[config.mk]
export PLATFORM = asap7
export DESIGN_NAME = s_acq_capture_flat
export DESIGN_NICKNAME = d
export VERILOG_FILES = /design/src/rtl/s_acq_capture_if.sv /design/src/rtl/s_acq_capture.sv /design/src/flat_wrapper.sv
export SDC_FILE = /design/constraint.sdc
export NUM_CORES = 1
export LEC_CHECK = 0
export BUFFER_PORTS_ARGS = -buffer_cell BUFx2_ASAP7_75t_R
export CAP_MARGIN = 20
export CORE_MARGIN = 0.5
export CORE_UTILIZATION = 59
export CORNER = BC
export CTS_CLUSTER_DIAMETER = 20
export DETAILED_ROUTE_END_ITERATION = 8
export GPL_ROUTABILITY_DRIVEN = 0
export PLACE_DENSITY = 0.86
export SLEW_MARGIN = 25
export SYNTH_ARGS = -nofsm -noshare
export SYNTH_HDL_FRONTEND = slang
export SYNTH_SLANG_ARGS = --single-unit
[constraint.sdc]
# times in ps, capacitances in fF
create_clock -name clk_dds -period 450 [get_ports clk_dds]
set_input_delay 67.5 -clock clk_dds [delete_from_list [all_inputs] [get_ports clk_dds]]
set_output_delay 67.5 -clock clk_dds [all_outputs]
set_load 2 [all_outputs]
[src/rtl/s_acq_capture_if.sv]
// Output stream bundle of the acquisition capture block: averaged word plus
// its valid/ready handshake. The capture block is the master.
interface s_acq_capture_if #(
  parameter int DATA_W = 12
) ();

  logic [DATA_W-1:0] out_data;
  logic              out_valid;
  logic              out_ready;

  modport master (
    output out_data,
    output out_valid,
    input  out_ready
  );

  modport slave (
    input  out_data,
    input  out_valid,
    output out_ready
  );

endinterface : s_acq_capture_if

[src/rtl/s_acq_capture.sv]
// NMR acquisition sample-capture receiver.
// Samples adc_data on each rising edge of the divided ADC clock (detected in
// the clk_dds domain), averages groups of 2^ACC_SHIFT samples and delivers
// num_samples averaged words over a valid/ready handshake. A word that
// arrives while the previous one is still stalled is dropped and flagged in
// the sticky overrun bit.
module s_acq_capture #(
  parameter int DATA_W    = 12,
  parameter int CNT_W     = 16,
  parameter int ACC_SHIFT = 2
) (
  input  logic                 clk_dds,
  input  logic                 rst,
  input  logic                 entop,
  input  logic                 s_acq_en,
  input  logic                 adc_clk,
  input  logic [DATA_W-1:0]    adc_data,
  input  logic [CNT_W-1:0]     num_samples,
  s_acq_capture_if.master      out_if,
  output logic [CNT_W-1:0]     sample_cnt,
  output logic                 busy,
  output logic                 done,
  output logic                 overrun
);

  // Accumulator holds a full group sum without wrap; the group counter needs
  // at least one bit even when averaging is disabled.
  localparam int ACC_W = DATA_W + ACC_SHIFT;
  localparam int GRP_W = (ACC_SHIFT > 0) ? ACC_SHIFT : 1;

  typedef enum logic [1:0] {
    IDLE    = 2'd0,
    ARM     = 2'd1,
    CAPTURE = 2'd2,
    FINISH  = 2'd3
  } state_t;

  state_t            state;
  state_t            state_nxt;
  logic              done_set;

  logic              en;
  logic              en_d;
  logic              adc_clk_d;
  logic              start;
  logic              strobe;
  logic              grp_last;
  logic              res_strobe;
  logic              load;
  logic              drop;

  logic [CNT_W-1:0]  n_lat;
  logic [CNT_W-1:0]  cnt_inc;
  logic [ACC_W-1:0]  acc;
  logic [ACC_W-1:0]  acc_sum;
  logic [GRP_W-1:0]  grp_cnt;
  logic [DATA_W-1:0] result;

  // ---------------------------------------------------------------------------
  // Datapath decode
  // ---------------------------------------------------------------------------
  assign en      = entop & s_acq_en;
  assign start   = (state == IDLE) & en & ~en_d;

  // A sample is taken on the clk_dds cycle where the registered copy of the
  // ADC clock is still low but the live one is high. Qualifying with en keeps
  // an abort cycle from ever being counted as a sample.
  assign strobe  = (state == CAPTURE) & en & ~adc_clk_d & adc_clk;

  assign acc_sum = acc + ACC_W'(adc_data);
  assign result  = DATA_W'(acc_sum >> ACC_SHIFT);

  // Last sample of a group: counter saturated, or every sample when there is
  // no averaging.
  assign grp_last   = (ACC_SHIFT == 0) ? 1'b1 : (&grp_cnt);
  assign res_strobe = strobe & grp_last;

  // A finished average loads if the output register is empty or is being
  // emptied this very cycle; otherwise it is lost.
  assign load    = res_strobe & (~out_if.out_valid | out_if.out_ready);
  assign drop    = res_strobe & out_if.out_valid & ~out_if.out_ready;
  assign cnt_inc = sample_cnt + CNT_W'(1);

  assign busy    = (state != IDLE);

  // ---------------------------------------------------------------------------
  // Control FSM
  // ---------------------------------------------------------------------------

  // State register.
  // NOTE: sequential state uses non-blocking assignments so every register
  // samples the pre-edge values, independent of block ordering.
  always_ff @(posedge clk_dds or posedge rst) begin
    if (rst) begin
      state <= IDLE;
    end else begin
      state <= state_nxt;
    end
  end

  // Next-state decode and the done request.
  // NOTE: every output of this block gets a default first, so no path can
  // leave it unassigned and infer a latch.
  always_comb begin
    state_nxt = state;
    done_set  = 1'b0;
    unique case (state)
      IDLE: begin
        if (start) begin
          state_nxt = ARM;
        end
      end
      ARM: begin
        if (!en) begin
          state_nxt = IDLE;
        end else if (n_lat == '0) begin
          state_nxt = FINISH;
        end else if (!adc_clk) begin
          state_nxt = CAPTURE;
        end
      end
      CAPTURE: begin
        if (!en) begin
          state_nxt = IDLE;
        end else if (load && (cnt_inc == n_lat)) begin
          state_nxt = FINISH;
        end
      end
      FINISH: begin
        // Completion waits for the last word to drain; dropping en here is
        // deliberately not an abort.
        if (!out_if.out_valid) begin
          done_set  = 1'b1;
          state_nxt = IDLE;
        end
      end
      default: begin
        state_nxt = IDLE;
      end
    endcase
  end

  // ---------------------------------------------------------------------------
  // Edge detectors and acquisition length latch
  // ---------------------------------------------------------------------------

  // Delayed copies of en and the ADC clock for edge detection; length latched
  // at start so the count cannot change mid-acquisition.
  always_ff @(posedge clk_dds or posedge rst) begin
    if (rst) begin
      en_d      <= 1'b0;
      adc_clk_d <= 1'b0;
      n_lat     <= '0;
    end else begin
      en_d      <= en;
      adc_clk_d <= adc_clk;
      if (start) begin
        n_lat <= num_samples;
      end
    end
  end

  // ---------------------------------------------------------------------------
  // Averaging
  // ---------------------------------------------------------------------------

  // Group accumulation; the last sample of a group is folded into result
  // combinationally so the accumulator restarts cleanly at zero.
  always_ff @(posedge clk_dds or posedge rst) begin
    if (rst) begin
      acc     <= '0;
      grp_cnt <= '0;
    end else if (start) begin
      acc     <= '0;
      grp_cnt <= '0;
    end else if (strobe) begin
      if (grp_last) begin
        acc     <= '0;
        grp_cnt <= '0;
      end else begin
        acc     <= acc_sum;
        grp_cnt <= grp_cnt + GRP_W'(1);
      end
    end
  end

  // ---------------------------------------------------------------------------
  // Output register, handshake and status
  // ---------------------------------------------------------------------------

  // Output word/valid: load wins over the clearing transfer on the same cycle.
  always_ff @(posedge clk_dds or posedge rst) begin
    if (rst) begin
      out_if.out_data  <= '0;
      out_if.out_valid <= 1'b0;
    end else if (load) begin
      out_if.out_data  <= result;
      out_if.out_valid <= 1'b1;
    end else if (out_if.out_valid && out_if.out_ready) begin
      out_if.out_valid <= 1'b0;
    end
  end

  // Word count, sticky overrun and the registered done pulse. A pending word
  // from an aborted run survives a restart; only the counters are cleared.
  always_ff @(posedge clk_dds or posedge rst) begin
    if (rst) begin
      sample_cnt <= '0;
      overrun    <= 1'b0;
      done       <= 1'b0;
    end else begin
      done <= done_set;
      if (start) begin
        sample_cnt <= '0;
        overrun    <= 1'b0;
      end else begin
        if (load) begin
          sample_cnt <= cnt_inc;
        end
        if (drop) begin
          overrun <= 1'b1;
        end
      end
    end
  end

endmodule : s_acq_capture

[src/flat_wrapper.sv]
// flat-port wrapper written by rule: the top's interface ports become plain ports
module s_acq_capture_flat 
#(
  parameter int DATA_W    = 12,
  parameter int CNT_W     = 16,
  parameter int ACC_SHIFT = 2
)
  (clk_dds, rst, entop, s_acq_en, adc_clk, adc_data, num_samples, sample_cnt, busy, done, overrun, out_if_out_data, out_if_out_valid, out_if_out_ready);
  s_acq_capture_if #(.DATA_W(DATA_W)) out_if_i ();
  input  logic clk_dds;
  input  logic rst;
  input  logic entop;
  input  logic s_acq_en;
  input  logic adc_clk;
  input  logic [DATA_W-1:0] adc_data;
  input  logic [CNT_W-1:0] num_samples;
  output logic [CNT_W-1:0] sample_cnt;
  output logic busy;
  output logic done;
  output logic overrun;
  output wire logic [$bits(out_if_i.out_data)-1:0] out_if_out_data;
  output wire logic [$bits(out_if_i.out_valid)-1:0] out_if_out_valid;
  input wire logic [$bits(out_if_i.out_ready)-1:0] out_if_out_ready;
  assign out_if_out_data = out_if_i.out_data;
  assign out_if_out_valid = out_if_i.out_valid;
  assign out_if_i.out_ready = out_if_out_ready;
  s_acq_capture #(.DATA_W(DATA_W), .CNT_W(CNT_W), .ACC_SHIFT(ACC_SHIFT)) u_core (.clk_dds(clk_dds), .rst(rst), .entop(entop), .s_acq_en(s_acq_en), .adc_clk(adc_clk), .adc_data(adc_data), .num_samples(num_samples), .out_if(out_if_i), .sample_cnt(sample_cnt), .busy(busy), .done(done), .overrun(overrun));
endmodule
==> results.md, run 1 <==
* Hold Path Class: input pin to register
* Share of cells above drive strength 1 at 35.6%
* Status: finished clean
* Crit path capture type: register
* Die X at about 11 um
* R2R depth at 9
* Critical Path Start: u_core.sample_cnt[1]$_DFFE_PP0P_
* Setup-failing EPs final at 0
* Setup TNS at 0 ps
* Cell area after synthesis at ~63 sq um
* Slowest stage delay, CP at ~62 ps
* Pins Over Slew Limit at 0
* FMAX at 2920 MHz
* RSZ-0062 raised after global routing: no
* Internal at 0.575 mW
* Gate Count Post-Synth at 462
* WS Path Type: register to register
* Synthesis Warnings at 1
* Drt initial violations at 143
* Clock share of power at 17.4%
* Post-CTS setup buffers at 0
* Inserted Clock Buffers at 9
* Worst Path Required at 485 ps
* Cell variety after synth at 36
* Hold violation count in the final report at 0
* Commonest non-fill, non-tap cell in the layout: BUFx2
* Sequential cell area at roughly 25 sq um
* Worst-Skew Late Latency at 48 ps
* Routed wire length per instance at about 1.7 um
* Global-route wire length before repair at between 1500 and 2000 um
* CP Cell Sequence: OR5x1 > OR5x2 > OR4x2 > OR3x2 > NOR2x2 > XNOR2x1 > XOR2x1 > AND5x1 > OR3x2
* CTS tree: built
* Fin nets at 624
* PwrDens at 12800 nW/um^2
* Final Cycle Share at 76.0%
* Largest net degree at the start of global routing at between 60 and 70
* Max_cap viols at 0
* Power, Total at 0.937 mW
* Element type at the critical path start: register
* Clk sinks at 67
* Crit path arrival time at 377 ps
* WP depth at 9
* Most frequent cells in the layout: BUFx2, INVx1, DFFASRHQNx1, TIEHIx1, OA21x2
* PortBufs at 65
* Hold Path Depth at 1
* Core box area at 105 sq um
* Pre-antenna DRT Iters at 2
* GRT Overall Usage at a little under an eighth
* I/O pin cnt at 66
* CP max FO at 7
* # rows at 38
* Vias in the first global route at 4300
* GRT overflow at 0
* Final WL at 1170 um
* Clock transition at path regs at around 27 ps
* Pleak at about 41 nW
* Drt drc at 0
* Die area at 128 sq um
* DR vias at 4592
* Bufs and invs on worst path at 0
* Cts repair resizes at 0
* Combinational power share at around half
* CTS root buffer: BUFx2
* Sequential fraction of the synthesis area at 40.4%
* CP delay by family, top: simple AND/OR/NAND/NOR gates
* Initial Util at 59.8%
* Maximum vdd drop at 5.39 mV
* Layout area overhead at 16.5%
* Slowest cell on crit path: DFFASRHQNx1
* Drt via density at 6.86
* Slew headroom at a little under a third
* Psw at approximately 0.36 mW
* N_diodes at 0
* Switching Fraction at 38.6%
* Post-layout minimum cycle time at 342 ps
* Cell repeated most along the worst path: OR3x2
* Clock Tree Buf Depth at 2
* Clock Skew at 4.75 ps
* Reg power frac at 33.3%
* Hold_sp: adc_clk
* Detailed Place HPWL at 846 um
* Htree depth at 3
* #FFs+latches synth at 67
* Slew of the pin with the lowest slew margin at between 200 and 250 ps
* Fillers at between 500 and 600
* CTS Hold Bufs at 0
* Syn Area/Cell at around 0.14 sq um
* Remaining antenna violation count after routing at 0
* Area occupied by multi-input gates at 33.1 sq um
* Die Y-Extent at about 11 um
* R2R Path Start: u_core.sample_cnt[1]$_DFFE_PP0P_
-- through the flow --
stage	instance area (sq um)	setup slack [ps]	util [%]	hold WS [ps]	instances
3_5_place_dp	71.6	115	68.1	40.7	653
2_1_floorplan	65.8	125	-	38.3	528
5_1_grt	73.3	104	69.7	13.4	669
4_1_cts	73.3	111	69.7	17.6	669
6_report	73.3	108	69.7	18.6	669
3_3_place_gp	71.6	117	68.1	39.6	653
-- power groups by stage --
stage / combinational (mW) / sequential (mW) / clock [mW]
after global placement: 0.450 / 0.317 / 0
after global routing: 0.479 / 0.317 / 0.171
after floorplan: 0.418 / 0.300 / 0
final: 0.461 / 0.312 / 0.163
after CTS: 0.459 / 0.312 / 0.164
after detailed placement: 0.457 / 0.318 / 0
-- final timing paths --
path                                                               end  slack [ps]
worst max-delay path                       u_core.state[0]$_DFFE_PP0P_         108
worst max register to register             u_core.state[0]$_DFFE_PP0P_         108
worst min register to register               u_core.acc[2]$_DFFE_PP0P_          41
min in group asynchronous       u_core.out_if.out_data[10]$_DFFE_PP0P_          69
worst min-delay path                        u_core.adc_clk_d$_DFF_PP0_          19
max in group asynchronous                  u_core.n_lat[3]$_DFFE_PP0P_         339
-- state kept, by name, indices dropped and copies added (netlist names) --
| signal | flops |
|---|---|
| u_core.out_if.out_valid | 1 |
| u_core.acc | 14 |
| u_core.n_lat | 16 |
| u_core.overrun | 1 |
| u_core.sample_cnt | 16 |
| u_core.state | 2 |
| u_core.grp_cnt | 2 |
| u_core.adc_clk_d | 1 |
| u_core.en_d | 1 |
| u_core.done | 1 |
| u_core.out_if.out_data | 12 |
-- metal layers --
| layer | part of all wire (%) | vias to the layer above | global-route usage, % | wire length (um) |
|---|---|---|---|---|
| M7 | 0 | - | 0 | 0 |
| M6 | 0 | 0 | 0 | 0 |
| M5 | 2.8 | 0 | 3.19 | 33 |
| M4 | 11 | 57 | 3.12 | 130 |
| M3 | 51 | 334 | 23.8 | 590 |
| M2 | 35 | 2483 | 28.0 | 412 |
| M1 | - | 1718 | - | - |
-- cell families (layout without fill, tap and decap cells) --
kind of cell	after synthesis	count (layout)	synth area share, %
flops	67	67	40.4
xor+xnor	40	40	10.3
simple gates	131	131	19.1
compound gates	123	123	20.6
other cells	1	67	0.0695
buf+inv	89	154	7.04
fa+ha+maj	11	11	2.52
-- area by class of cell --
cell class	instances	area share (%)
Multi-Input combinational cell	305	45.1
Sequential cell	67	34.6
Timing Repair Buffer	67	6.70
Inverter	71	4.26
Tie cell	67	4.00
Tap cell	76	3.02
Clock buffer	14	2.05
Clock inverter	2	0.239
-- worst register-to-register path, stage delays in order (launching register included) --
cell         delay (ps)
DFFASRHQNx1          62
OR5x1                52
OR5x2                52
OR4x2                41
OR3x2                34
NOR2x2               10
XNOR2x1              19
XOR2x1               17
AND5x1               29
OR3x2                14
-- cells in the mapped netlist (all sizes together) --
master | instances | share of area [%]
NOR2 | 7 | 1.1
AND4 | 7 | 1.1
OAI22 | 2 | 0.46
AO22 | 3 | 0.63
FA | 2 | 0.65
OR4 | 1 | 0.19
XNOR2 | 35 | 9.0
BUF | 18 | 2.1
OAI21 | 22 | 4.1
MAJ | 9 | 1.9
AND2 | 18 | 2.5
OA21 | 40 | 6.5
AND5 | 4 | 0.74
OR3 | 23 | 3.3
AO32 | 8 | 1.5
OR5 | 2 | 0.39
OR2 | 13 | 2.0
NAND2 | 36 | 5.0
XOR2 | 5 | 1.3
DFFASRHQN | 67 | 40
TIEHI | 1 | 0.069
INV | 71 | 4.9
OA211 | 3 | 0.56
AND3 | 20 | 2.8
AO21 | 37 | 5.1
AO221 | 3 | 0.69
AOI21 | 4 | 0.74
AO211 | 1 | 0.37
(Power assumes the default switching activity.)
==> inputs of run 2 (changes only) <==
--- a/config.mk
+++ b/config.mk
@@ -8,12 +8,12 @@
 export BUFFER_PORTS_ARGS = -buffer_cell BUFx2_ASAP7_75t_R
 export CAP_MARGIN = 20
 export CORE_MARGIN = 0.5
-export CORE_UTILIZATION = 59
+export CORE_UTILIZATION = 53
 export CORNER = BC
 export CTS_CLUSTER_DIAMETER = 20
 export DETAILED_ROUTE_END_ITERATION = 8
 export GPL_ROUTABILITY_DRIVEN = 0
-export PLACE_DENSITY = 0.86
+export PLACE_DENSITY = 0.82
 export SLEW_MARGIN = 25
 export SYNTH_ARGS = -nofsm -noshare
 export SYNTH_HDL_FRONTEND = slang
==> constraint.sdc (replaced) <==
# times in ps, capacitances in fF
create_clock -name clk_dds -period 300 [get_ports clk_dds]
set_input_delay 45 -clock clk_dds [delete_from_list [all_inputs] [get_ports clk_dds]]
set_output_delay 45 -clock clk_dds [all_outputs]
set_load 2 [all_outputs]
==> results.md, run 2 (synthesis gave the netlist of run 1 again) <==
* Final Cycle Share at 103%
* Fillers at 616
* Setup-failing EPs final at 2
* WS Path Type: register to register
* R2R depth at 13
* Largest net degree at the start of global routing at 40
* Core box area at 117 sq um
* Pre-antenna DRT Iters at 3
* Failing checks: setup timing
* Slew of the pin with the lowest slew margin at ~140 ps
* Die area at approximately 140 sq um
* PortBufs at 65
* Pleak at 44.0 nW
* Slew headroom at 56.9%
* Hold_sp: out_if_out_ready
* Worst-Skew Late Latency at 47 ps
* FMAX at 3250 MHz
* Die X at 11.9 um
* Reg2reg setup slack at -8 ps
* Hold violation count in the final report at 0
* Inserted Clock Buffers at 9
* Layout area overhead at 20.4%
* Element type at the critical path start: register
* Max_cap viols at 0
* N_diodes at 0
* Clock Tree Buf Depth at 2
* I/O pin cnt at 66
* Setup TNS at -8.09 ps
* Global-route wire length before repair at 2000 um
* Remaining antenna violation count after routing at 0
* Maximum vdd drop at 8.58 mV
* DR vias at 4676
* Initial Util at between 50% and 60%
* GRT overflow at 0
* Worst R2R End: u_core.out_if.out_data[9]$_DFFE_PP0P_
* CP max FO at 3
* Crit path capture type: register
* Final setup margin at -7.95 ps
* # rows at 40
* Drt drc at 0
* Share of cells above drive strength 1 at 37.9%
* CP endpoint: u_core.out_if.out_data[9]$_DFFE_PP0P_
* Clk sinks at 67
* Final WL at 1210 um
* CTS tree: built
* GRT Overall Usage at 11.1%
* Routed wire length per instance at 1.75 um
* Hold Path Class: input pin to register
* PwrDens at 19500 nW/um^2
* Most frequent cells in the layout: INVx1, DFFASRHQNx1, TIEHIx1, BUFx2, OA21x2
* Largest registers: u_core.n_lat (16), u_core.sample_cnt (16), u_core.acc (14)
* Drt via density at 6.74
* Status: finished, violations left
* Worst Path Required at 333 ps
* Post-layout minimum cycle time at 308 ps
* Clock Skew at 3.52 ps
* Die Y-Extent at 11.9 um
* Fin area at 75.8 sq um
* Area post-placement at approximately 73 sq um
* Pins Over Slew Limit at 0
* Vias in the first global route at around 4.4k
* Detailed Place HPWL at 913 um
* Crit path arrival time at 341 ps
* RSZ-0062 raised after global routing: yes
* R2R Path Start: u_core.acc[0]$_DFFE_PP0P_
* Critical Path Start: u_core.acc[0]$_DFFE_PP0P_
* Commonest non-fill, non-tap cell in the layout: INVx1
* CTS root buffer: BUFx4
* Drt initial violations at 102
* Clock transition at path regs at between 15 and 20 ps
* Htree depth at 3
* Fin nets at 645
-- run 2: layout make-up --
type,count,area [sq um],area share (%)
inverters,71,3.12,4.12
flip-flops and latches,67,25.4,33.5
tie cells,67,2.93,3.87
clock buffers,14,1.91,2.52
well taps,80,2.33,3.08
repair buffers,88,6.85,9.04
clock inverters,2,0.160,0.212
multi-input cells,305,33.1,43.7
-- run 2: worst min path at each step --
stage               depth (start not counted)  slack [ps]                             endpoint
floorplan                                   0          35           u_core.adc_clk_d$_DFF_PP0_
global placement                            1          39           u_core.overrun$_DFFE_PP0P_
detailed placement                          1          40           u_core.overrun$_DFFE_PP0P_
CTS                                         2           5  u_core.out_if.out_valid$_DFFE_PP0P_
global route                                2           3  u_core.out_if.out_valid$_DFFE_PP0P_
finish                                      2           6  u_core.out_if.out_valid$_DFFE_PP0P_
-- run 2: per-layer routing --
| layer | track usage [%] | wire length [um] |
|---|---|---|
| M5 | 3.41 | 36 |
| M6 | 0 | 0 |
| M4 | 2.17 | 150 |
| M2 | 27.5 | 433 |
| M7 | 0 | 0 |
| M3 | 21.8 | 591 |
-- run 2: report_power, final --
part           switching (mW)  total [mW]  internal [mW]
combinational           0.329       0.730          0.401
sequential             0.0937       0.456          0.362
clock                   0.124       0.289          0.164
total                   0.548        1.47          0.927
-- run 2: through the flow --
step | power, mW | hold slack (ps) | worst slack [ps] | std cells | util [%]
finish | 1.47 | 5.87 | -7.95 | 694 | 64.7
global route | 1.52 | 2.83 | -14.0 | 694 | 64.7
CTS | 1.47 | 4.81 | -7.33 | 692 | 64.5
detailed placement | 1.19 | 39.8 | -11.0 | 674 | 62.6
global placement | 1.17 | 39.4 | -9.07 | 674 | 62.6
floorplan | 1.08 | 35.0 | -15.0 | 528 | -
-- run 2: what timing repair did --
action / in CTS / in global routing
setup buffers: 1 / 2
endpoints found under the hold margin: 1 / 0
pin swaps: 3 / 0
hold buffers: 1 / 0
setup endpoints to repair: 2 / 3
resized for setup: 0 / 1
cloned: 0 / 0
-- run 2: critical path, cell delays in order, from the launching register on --
cell         delay [ps]
DFFASRHQNx1          45
INVx1                12
NAND2x1              13
FAx1                 23
FAx1                 27
INVx1                11
MAJx2                22
AO221x1              22
OA211x2              29
OAI22x1              11
AO22x2               17
XNOR2x2              28
XNOR2x2              21
AO21x1               13
